File: config.mk
export PLATFORM = ihp-sg13g2
export DESIGN_NAME = pipeline_stall_control
export DESIGN_NICKNAME = d
export VERILOG_FILES = /design/src/rtl/pipeline_stall_control.sv
export SDC_FILE = /design/constraint.sdc
export NUM_CORES = 1
export LEC_CHECK = 0
export ABC_AREA = 1
export ABC_CLOCK_PERIOD_IN_PS = 4900
export BUFFER_PORTS_ARGS = -buffer_cell sg13g2_buf_2
export CAP_MARGIN = 10
export CORE_MARGIN = 20
export CORE_UTILIZATION = 40
export CTS_BUF_LIST = sg13g2_buf_4 sg13g2_buf_8 sg13g2_buf_16
export DETAILED_ROUTE_END_ITERATION = 12
export GPL_TIMING_DRIVEN = 1
export HOLD_SLACK_MARGIN = 0.1
export SYNTH_ARGS = -nofsm -noshare
export SYNTH_HDL_FRONTEND = slang
export SYNTH_SLANG_ARGS = --single-unit
File: constraint.sdc
create_clock -name clk -period 4.9 [get_ports clk]
set_input_delay 0.98 -clock clk [delete_from_list [all_inputs] [get_ports clk]]
set_output_delay 0.98 -clock clk [all_outputs]
set_load 0.01 [all_outputs]
File: src/rtl/pipeline_stall_control.sv
// Hold/flush sequencer for the 5-stage pipeline: load enables, ID/EX bubble, flush strobes, perf counters.
// Latency: enables and strobes are combinational (same cycle); counters and pending redirect update on the next edge.
// Backpressure: any outstanding memory handshake freezes every stage; a redirect seen while frozen is held until release.
module pipeline_stall_control #(
  parameter int COUNT_WIDTH = 16
) (
  input  logic                   clk,
  input  logic                   reset,
  input  logic                   hazard_stall,
  input  logic                   control_flush,
  input  logic                   imem_read,
  input  logic                   imem_resp,
  input  logic                   dmem_req,
  input  logic                   dmem_resp,
  output logic                   load_pc,
  output logic                   load_if_id,
  output logic                   load_id_ex,
  output logic                   load_ex_mem,
  output logic                   load_mem_wb,
  output logic                   bubble_id_ex,
  output logic                   flush_if_id,
  output logic                   flush_id_ex,
  output logic                   flush_ex_mem,
  output logic [COUNT_WIDTH-1:0] stall_cycles,
  output logic [COUNT_WIDTH-1:0] flush_events
);

  // HOLD marks that the previous cycle was frozen by memory.
  typedef enum logic {RUN, HOLD} state_t;

  state_t state;
  state_t state_nxt;
  logic   flush_pending;
  logic   pending_nxt;
  logic   mem_wait;
  logic   flush_req;
  logic   stall_inc;
  logic   flush_inc;

  assign mem_wait = (imem_read & ~imem_resp) | (dmem_req & ~dmem_resp);
  // A pending redirect can only exist after a frozen cycle, so it is qualified by HOLD.
  assign flush_req = control_flush | (flush_pending & (state == HOLD));

  // Priority decode: reset, memory freeze, redirect, load-use bubble, normal flow.
  always_comb begin
    load_pc      = 1'b1;
    load_if_id   = 1'b1;
    load_id_ex   = 1'b1;
    load_ex_mem  = 1'b1;
    load_mem_wb  = 1'b1;
    bubble_id_ex = 1'b0;
    flush_if_id  = 1'b0;
    flush_id_ex  = 1'b0;
    flush_ex_mem = 1'b0;
    stall_inc    = 1'b0;
    flush_inc    = 1'b0;
    state_nxt    = RUN;
    pending_nxt  = 1'b0;
    if (reset) begin
      load_pc      = 1'b0;
      load_if_id   = 1'b0;
      load_id_ex   = 1'b0;
      load_ex_mem  = 1'b0;
      load_mem_wb  = 1'b0;
      flush_if_id  = 1'b1;
      flush_id_ex  = 1'b1;
      flush_ex_mem = 1'b1;
    end else if (mem_wait) begin
      load_pc     = 1'b0;
      load_if_id  = 1'b0;
      load_id_ex  = 1'b0;
      load_ex_mem = 1'b0;
      load_mem_wb = 1'b0;
      stall_inc   = 1'b1;
      state_nxt   = HOLD;
      pending_nxt = flush_pending | control_flush;
    end else if (flush_req) begin
      // MEM/WB is left alone so the redirecting instruction retires.
      flush_if_id  = 1'b1;
      flush_id_ex  = 1'b1;
      flush_ex_mem = 1'b1;
      flush_inc    = 1'b1;
    end else if (hazard_stall) begin
      load_pc      = 1'b0;
      load_if_id   = 1'b0;
      bubble_id_ex = 1'b1;
      stall_inc    = 1'b1;
    end
  end

  // State, pending redirect and saturating counters.
  always_ff @(posedge clk) begin
    if (reset) begin
      state         <= RUN;
      flush_pending <= 1'b0;
      stall_cycles  <= '0;
      flush_events  <= '0;
    end else begin
      state         <= state_nxt;
      flush_pending <= pending_nxt;
      if (stall_inc && (stall_cycles != {COUNT_WIDTH{1'b1}}))
        stall_cycles <= stall_cycles + COUNT_WIDTH'(1);
      if (flush_inc && (flush_events != {COUNT_WIDTH{1'b1}}))
        flush_events <= flush_events + COUNT_WIDTH'(1);
    end
  end

endmodule
==> results of run 1 <==
## through the flow
stage | hold slack [ns] | setup slack, ns | power, W
floorplan | 0.290 | 2.35 | 0.000419
global placement | 0.291 | 2.36 | 0.000433
detailed placement | 0.295 | 2.33 | 0.000434
CTS | 0.308 | 2.33 | 0.000577
global route | 0.330 | 2.24 | 0.000594
finish | 0.311 | 2.33 | 0.000572
## power by group through the flow
stage	Sequential (W)	Clock (W)	Combinational (W)
floorplan	0.000393	0	0.0000253
global placement	0.000393	0	0.0000408
detailed placement	0.000393	0	0.0000415
CTS	0.000388	0.000147	0.0000417
global route	0.000389	0.000158	0.0000467
finish	0.000388	0.000142	0.0000413
## placed cells by master, fill, tap and decap left out, drive strengths merged
| cell | instances |
|---|---|
| and3 | 1 |
| nand2 | 35 |
| nor2b | 1 |
| tiehi | 34 |
| nand2b | 3 |
| xnor2 | 12 |
| dfrbpq | 34 |
| inv | 36 |
| a22oi | 3 |
| a221oi | 2 |
| nor3 | 14 |
| a21oi | 14 |
| buf | 67 |
| nand4 | 5 |
| nand3 | 20 |
| o21ai | 8 |
| nor2 | 40 |
## worst reg2reg max path, stage delays in order (launching register included)
cell and delay (ns):
dfrbpq_1 0.24, nand2_2 0.10, nor3_2 0.15, nand4_1 0.24, nor3_2 0.20, nand4_1 0.26
nor3_2 0.17, nand3_1 0.28, nand2_2 0.21, inv_8 0.04, buf_1 0.18, nor2_2 0.08
nor2_1 0.05
## per-layer routing
metal   share of wire  global-route usage  wire [microns]
Metal5              0                   0               0
Metal4          0.011                   0              69
Metal3           0.46              0.0891            2950
Metal2           0.53               0.133            3430
## final cells by class
| cell class | instances | area (sq um) |
|---|---|---|
| clock buffers | 9 | 131 |
| clock inverters | 6 | 32.7 |
| flip-flops and latches | 34 | 1670 |
| tie cells | 34 | 247 |
| inverters | 30 | 178 |
| repair buffers | 58 | 508 |
| fillers | 499 | 3790 |
| multi-input cells | 158 | 1460 |
## flip-flops by register name, indices dropped and copies added, names as in the netlist
register       cells
flush_pending      1
state              1
flush_events      16
stall_cycles      16
## logic make-up (layout without fill, tap and decap cells)
family	Yosys count	count (layout)	share of synthesized area
AND/OR/NAND/NOR	119	119	0.298
flip-flops	34	34	0.487
AO/OA/AOI/OAI	27	27	0.0779
XOR/XNOR	12	12	0.0509
other	1	34	0.00212
buffers and inverters	42	103	0.0843
## final timing paths
kind                                start                           end  slack [ns]
max                             dmem_resp                    load_if_id        2.33
max reg2reg  flush_events[1]$_SDFFE_PP0P_  flush_events[7]$_SDFFE_PP0P_        2.59
min reg2reg  stall_cycles[1]$_SDFFE_PP0P_  stall_cycles[1]$_SDFFE_PP0P_        0.31
min          stall_cycles[1]$_SDFFE_PP0P_  stall_cycles[1]$_SDFFE_PP0P_        0.31
==> flow_summary.toml, run 1 <==
[status]
status = "finished, final reports clean"

[floorplanning]
n_tap_cell = 0
dieWidth_microns = 133
dieArea_sq_um = 17600
initial_utilization = 0.427
ios = 49
die_y_microns = 133
core_area_sq_um = 8010
fp-row-count = 23

[final_layout]
utilization = 0.527
fin_cells = 329
drive_gt1_frac = 0.228
final_cell_area_sq_um = 4220
nets = 333
antennaDiodeCount = 0
areaGrowthSynthToFinish_pct = 23.4

[setup_path]
cp_common_cell = "buf_2"
cp_slowest_cell = "a22oi_1"
crit_path_max_incr_delay_ns = 0.18
endpoint_kind = "primary output"
startpoint_type = "input pin"
crit_path_cell_trace = "buf_2, inv_1, a22oi_1, nand2_1, nor2_1, buf_2"
cp.depth = 6
criticalPathCategory = "in -> out"
crit_buf_inv = 3
critPathTopFamily = "simple AND/OR/NAND/NOR gates"
r2r.worst_path.cells = 12
cp.required_ns = 3.92
crit_arrival_ns = 1.59
crit_fanout = 5

[power_and_ir_drop]
switchingPower_w = 0.000101
ir_drop_uv = 1220
powerDensity_nw_per_um2 = 135
power_frac_clock = 0.249
leakagePower_nw = 247
sw_frac_of_total = 0.177
seqPwrFrac = 0.679
p_int_w = 0.000471
p_comb_frac = 0.072

[sta]
setup_tns_ns = 0
slew_viol_final = 0
max_freq_mhz = 389
drv_fanout = 0
finalCritPeriodShare = 0.524
setup_viol = 0
min_period_ns = 2.57
skew_ns = 0.00496
maxSlewHeadroom = 0.895
rsz0062_at_grt = "false"
tightest_slew_ns = 0.263
hold_violations = 0

[global_route]
grt_pass1_vias = 1712
grt_use_total = 0.0543
grt_pass1_wl_microns = 10400
grt-ovfl-total = 0
grt_max_degree = 9
antenna_found_initial = 0

[yosys]
synthTopCellsByCount = "34 x dfrbpq_1, 33 x nand2_1, 30 x nor2_1"
netlist_area_sq_um = 3420
synth_most_common_cell = "dfrbpq_1"
synthFlopType = "dfrbpq_1"
synth_top_area_frac = 0.487
yosysSeqAreaShare = 0.487
synthDistinctLibCells = 25
yosysTopAreaCell = "dfrbpq_1"
synth_area_leaders = "dfrbpq_1 49%, nand2_1 7.0%, nor2_1 6.4%"
synth_warnings = 1
avgSynthCellArea_sq_um = 14.6
synth-seq-cells = 34
netlist_instances = 235

[cts]
cts_tree = "built"
post_cts_resized = 0
cts_buffers = 9
clk_path_buf_depth = 2
root_buffer = "buf_4"
clk_pin_slew_ns = 0.04
postCtsSetupBuffers = 0
holdBufCountCts = 0
htree_levels = 3
clock_sinks = 34
worstSkewPairLatency_ns = 0.23

[hold_path]
hp-class = "reg -> reg"
min_path_cells = 2

[drt]
avgRoutedWirePerCell_microns = 19.6
vias = 1633
ant_nets = 0
dr.pass1.iters = 4
wirelength_microns = 6460
drt_iter0_markers = 55
drc = 0
avgViaCountPerCell = 4.96

[placed_design]
io_buffers = 48
place_inst = 314
dp_hpwl_microns = 5010
gp_congestion = 0.554
placed_area_sq_um = 4060

[run]
cap_violations = 0
(Power assumes the default switching activity.)
==> inputs of run 2 (changes only) <==
--- a/config.mk
+++ b/config.mk
@@ -6,7 +6,7 @@
 export NUM_CORES = 1
 export LEC_CHECK = 0
 export ABC_AREA = 1
-export ABC_CLOCK_PERIOD_IN_PS = 4900
+export ABC_CLOCK_PERIOD_IN_PS = 2500
 export BUFFER_PORTS_ARGS = -buffer_cell sg13g2_buf_2
 export CAP_MARGIN = 10
 export CORE_MARGIN = 20
==> constraint.sdc (replaced) <==
create_clock -name clk -period 2.5 [get_ports clk]
set_input_delay 0.5 -clock clk [delete_from_list [all_inputs] [get_ports clk]]
set_output_delay 0.5 -clock clk [all_outputs]
set_load 0.01 [all_outputs]
==> run 2 against run 1 <==
Design area did not move. Worst hold slack lost 0.0096 ns. Via count down 1.6%. Sequential share of layout area unchanged. Non-clock buffer count unchanged. Utilization did not move. Critical endpoint is now flush_events[2]$_SDFFE_PP0P_.
==> flow_summary.toml, run 2 (same netlist as run 1, synthesis figures left out) <==
[status]
status = "finished, final reports clean"

[final_layout]
drive_gt1_frac = 0.228
layout_commonest_cell = "buf_2"
nFillCells = 491
fin_cells = 329
antennaDiodeCount = 0
nets = 333
utilization = 0.527
top_regs = "flush_events: 16 flops, stall_cycles: 16 flops"
final_cell_area_sq_um = 4220
areaGrowthSynthToFinish_pct = 23.4
layout.cells.most_common_list = "48 x buf_2, 34 x inv_1, 34 x dfrbpq_1, 34 x tiehi, 33 x nand2_1"

[drt]
wl_metal2_microns = 3220
wirelength_microns = 6190
drc = 0
ant_nets = 0
dr.pass1.iters = 4
metal4_length_microns = 49
avgRoutedWirePerCell_microns = 18.8
avgViaCountPerCell = 4.88
wl_metal3_microns = 2920
drt_iter0_markers = 108
maxUsedRoutingLayer = "Metal4"
vias = 1607

[run]
cap_violations = 0

[setup_path]
startpoint_type = "flop"
crit_fanout = 8
crit_arrival_ns = 2.25
criticalPathCategory = "reg -> reg"
cp.required_ns = 2.61
endpoint_kind = "flop"

[floorplanning]
die_y_microns = 133
dieArea_sq_um = 17600
core_area_sq_um = 8010
n_tap_cell = 0
dieWidth_microns = 133
fp-row-count = 23
initial_utilization = 0.427
ios = 49

[sta]
hold_violations = 0
setup_viol = 0
setup_ws_ns = 0.366
tightest_slew_ns = 0.237
skew_ns = 0.00477
setup_tns_ns = 0
maxSlewHeadroom = 0.905
rsz0062_at_grt = "false"
max_freq_mhz = 469
slew_viol_final = 0
drv_fanout = 0
finalCritPeriodShare = 0.854
min_period_ns = 2.13

[cts]
holdBufCountCts = 0
cts_buffers = 9
clk_pin_slew_ns = 0.04
clk_path_buf_depth = 2
cts_tree = "built"
root_buffer = "buf_4"
htree_levels = 3
worstSkewPairLatency_ns = 0.23
postCtsSetupBuffers = 0
clock_sinks = 34
post_cts_resized = 0

[placed_design]
io_buffers = 48
place_ws_ns = 0.364
placed_area_sq_um = 4060
gp_congestion = 0.551
place_inst = 314
dp_hpwl_microns = 4860

[global_route]
grt_use_total = 0.0519
antenna_found_initial = 0
grt_pass1_wl_microns = 9900
grt-ovfl-total = 0
grt_max_degree = 9
grt_pass1_vias = 1672

[power_and_ir_drop]
ir_drop_uv = 1910
powerDensity_nw_per_um2 = 264
leakagePower_nw = 249

[hold_path]
hp-class = "reg -> reg"
## run 2: worst paths after layout
path | slack (ns) | depth (start not counted) | end | start
min | 0.30 | 2 | stall_cycles[1]$_SDFFE_PP0P_ | stall_cycles[1]$_SDFFE_PP0P_
min reg2reg | 0.30 | 2 | stall_cycles[1]$_SDFFE_PP0P_ | stall_cycles[1]$_SDFFE_PP0P_
max reg2reg | 0.37 | 13 | flush_events[2]$_SDFFE_PP0P_ | flush_events[1]$_SDFFE_PP0P_
max | 0.37 | 13 | flush_events[2]$_SDFFE_PP0P_ | flush_events[1]$_SDFFE_PP0P_
## run 2: where the power goes
group | switching, W | internal [W]
sequential | 0.00000923 | 0.000752
clock | 0.000136 | 0.000139
combinational | 0.0000487 | 0.0000315
## run 2: layout make-up
class                   count  area, sq um  share of cell area
tie cells                  34          247              0.0584
multi-input cells         158         1460               0.346
repair buffers             58          508               0.120
flip-flops and latches     34         1670               0.394
clock inverters             6         32.7             0.00773
inverters                  30          178              0.0421
clock buffers               9          131              0.0309
## run 2: through the flow
stage / power, W / hold WS [ns]
global placement: 0.000850 / 0.290
finish: 0.00112 / 0.302
CTS: 0.00113 / 0.307
global route: 0.00116 / 0.315
floorplan: 0.000821 / 0.290
detailed placement: 0.000851 / 0.295
## run 2: routing by layer
metal / vias to the layer above / track usage
Metal3: 10 / 0.0859
Metal2: 668 / 0.127
Metal4: 0 / 0
Metal5: - / 0
Metal1: 929 / -
## run 2: worst max-delay path: stages (launching register included)
cell and delay [ns]:
dfrbpq_1 0.23, nand2_2 0.10, nor3_2 0.14, nand4_1 0.24, nor3_2 0.19, nand4_1 0.23, nor3_2 0.16, nand3_1 0.10
buf_1 0.15, nand2_2 0.14, inv_8 0.04, buf_1 0.18, nor2_2 0.08, nor2_1 0.05
==> inputs of run 3 (changes only) <==
--- a/config.mk
+++ b/config.mk
@@ -15,6 +15,7 @@
 export DETAILED_ROUTE_END_ITERATION = 12
 export GPL_TIMING_DRIVEN = 1
 export HOLD_SLACK_MARGIN = 0.1
+export PLACE_DENSITY_LB_ADDON = 0.3
 export SYNTH_ARGS = -nofsm -noshare
 export SYNTH_HDL_FRONTEND = slang
 export SYNTH_SLANG_ARGS = --single-unit
==> run 3 against run 2 <==
Combinational power rose by 1%. Sequential power barely moved. Via count up 4.2%. Clock power about the same. Die area is the same. Count of clock-buffer cells in the layout unchanged. Routed wire length grew 3.5%. Critical path type unchanged. Largest cell class unchanged. Largest power group unchanged.
==> flow_summary.toml, run 3 (same netlist as run 1, synthesis figures left out) <==
[power_and_ir_drop]
leakagePower_nw = 247
sw_frac_of_total = 0.172
p_comb_frac = 0.073
switchingPower_w = 0.000192
ir_drop_uv = 2320
p_int_w = 0.000922
seqPwrFrac = 0.683
powerDensity_nw_per_um2 = 265
power_frac_clock = 0.244

[drt]
vias = 1674
metal4_length_microns = 88
wl_metal2_microns = 3350
wl_metal3_microns = 2970
avgRoutedWirePerCell_microns = 19.6
dr.pass1.iters = 4
drc = 0
avgViaCountPerCell = 5.12
drt_iter0_markers = 66
ant_nets = 0
wirelength_microns = 6410

[sta]
drv_fanout = 0
rsz0062_at_grt = "false"
setup_viol = 0
setup_ws_ns = 0.276
skew_ns = 0.00439
tightest_slew_ns = 0.286
hold_violations = 0
max_freq_mhz = 450
setup_tns_ns = 0
min_period_ns = 2.22
finalCritPeriodShare = 0.889
slew_viol_final = 0
maxSlewHeadroom = 0.886

[global_route]
busiest_layer = "Metal2"
grt_max_degree = 9
use_metal4 = 0
grt_use_total = 0.0527
antenna_found_initial = 0
grtUsagemetal3 = 0.0879
grt-ovfl-total = 0
grt_pass1_wl_microns = 10200
grt_pass1_vias = 1713
grt.metal2_usage = 0.128

[cts]
postCtsSetupBuffers = 0
cts_buffers = 9
post_cts_resized = 0
holdBufCountCts = 0
htree_levels = 3
cts_tree = "built"
root_buffer = "buf_4"
clk_path_buf_depth = 2
clk_pin_slew_ns = 0.04
worstSkewPairLatency_ns = 0.22
clock_sinks = 34

[final_layout]
layout_commonest_cell = "buf_2"
layout.cells.most_common_list = "48 x buf_2, 34 x inv_1, 34 x dfrbpq_1, 34 x tiehi, 33 x nand2_1"
multi_input_comb_area_sq_um = 1460
final_cell_area_sq_um = 4210
antennaDiodeCount = 0
drive_gt1_frac = 0.229
seqCellArea_sq_um = 1670
fin_cells = 327
nets = 331
areaGrowthSynthToFinish_pct = 22.9
top_regs = "flush_events: 16 flops, stall_cycles: 16 flops"
nFillCells = 495

[setup_path]
r2r_setup_slack_ns = 0.28
cp_common_cell = "nor3_2"
cp_slowest_cell = "nand3_1"
crit_path_cell_trace = "nand2_2, nor3_2, nand4_1, nor3_2, nand4_1, nor3_2, nand3_1, nand2_2, inv_8, buf_1, nor2_2, nor2_1"
criticalPathCategory = "reg -> reg"
startpoint_type = "flop"
crit_fanout = 8
crit_arrival_ns = 2.33
endpoint_kind = "flop"
cp.required_ns = 2.61
crit_path_max_incr_delay_ns = 0.27

[placed_design]
gp_congestion = 0.541
place_ws_ns = 0.280
io_buffers = 48
placed_area_sq_um = 4050
place_inst = 312
dp_hpwl_microns = 5100

[status]
status = "finished, final reports clean"

[floorplanning]
core_area_sq_um = 8010
initial_utilization = 0.427
fp-row-count = 23
dieArea_sq_um = 17600
ios = 49
n_tap_cell = 0
die_y_microns = 133
dieWidth_microns = 133

[hold_path]
hp-class = "reg -> reg"

[run]
cap_violations = 0
-- run 3: power by group through the flow --
stage	Combinational, W	Clock (W)	Sequential, W
2_1_floorplan	0.0000496	0	0.000771
3_3_place_gp	0.0000804	0	0.000770
3_5_place_dp	0.0000814	0	0.000770
4_1_cts	0.0000818	0.000285	0.000761
5_1_grt	0.0000916	0.000308	0.000762
6_report	0.0000811	0.000272	0.000761
-- run 3: stage by stage --
stage | total power, W | hold slack (ns) | util
floorplan | 0.000821 | 0.290 | -
finish | 0.00111 | 0.313 | 0.525
detailed placement | 0.000852 | 0.306 | 0.505
global route | 0.00116 | 0.332 | 0.525
global placement | 0.000850 | 0.298 | 0.505
CTS | 0.00113 | 0.316 | 0.525
-- run 3: final timing paths --
path                            cells after the start                          from                      endpoint
worst max-delay path                               12  flush_events[1]$_SDFFE_PP0P_  flush_events[4]$_SDFFE_PP0P_
worst min-delay path                                2  stall_cycles[1]$_SDFFE_PP0P_  stall_cycles[1]$_SDFFE_PP0P_
worst max register to register                     12  flush_events[1]$_SDFFE_PP0P_  flush_events[4]$_SDFFE_PP0P_
worst min register to register                      2  stall_cycles[1]$_SDFFE_PP0P_  stall_cycles[1]$_SDFFE_PP0P_
-- run 3: metal layers --
layer   vias to the layer above  share of wire
Metal5                        -              0
Metal4                        0          0.014
Metal3                       12           0.46
Metal2                      733           0.52
Metal1                      929              -
-- run 3: critical path: cells and delay by family, from the launching register on --
family        cells  cell delay [ns]
flops             1             0.23
buf+inv           2             0.23
simple gates     10             1.64
-- run 3: cell type report --
class,instances,share of cell area
repair buffers,56,0.117
clock buffers,9,0.0310
multi-input cells,158,0.347
inverters,30,0.0422
tie cells,34,0.0586
flip-flops and latches,34,0.396
clock inverters,6,0.00776
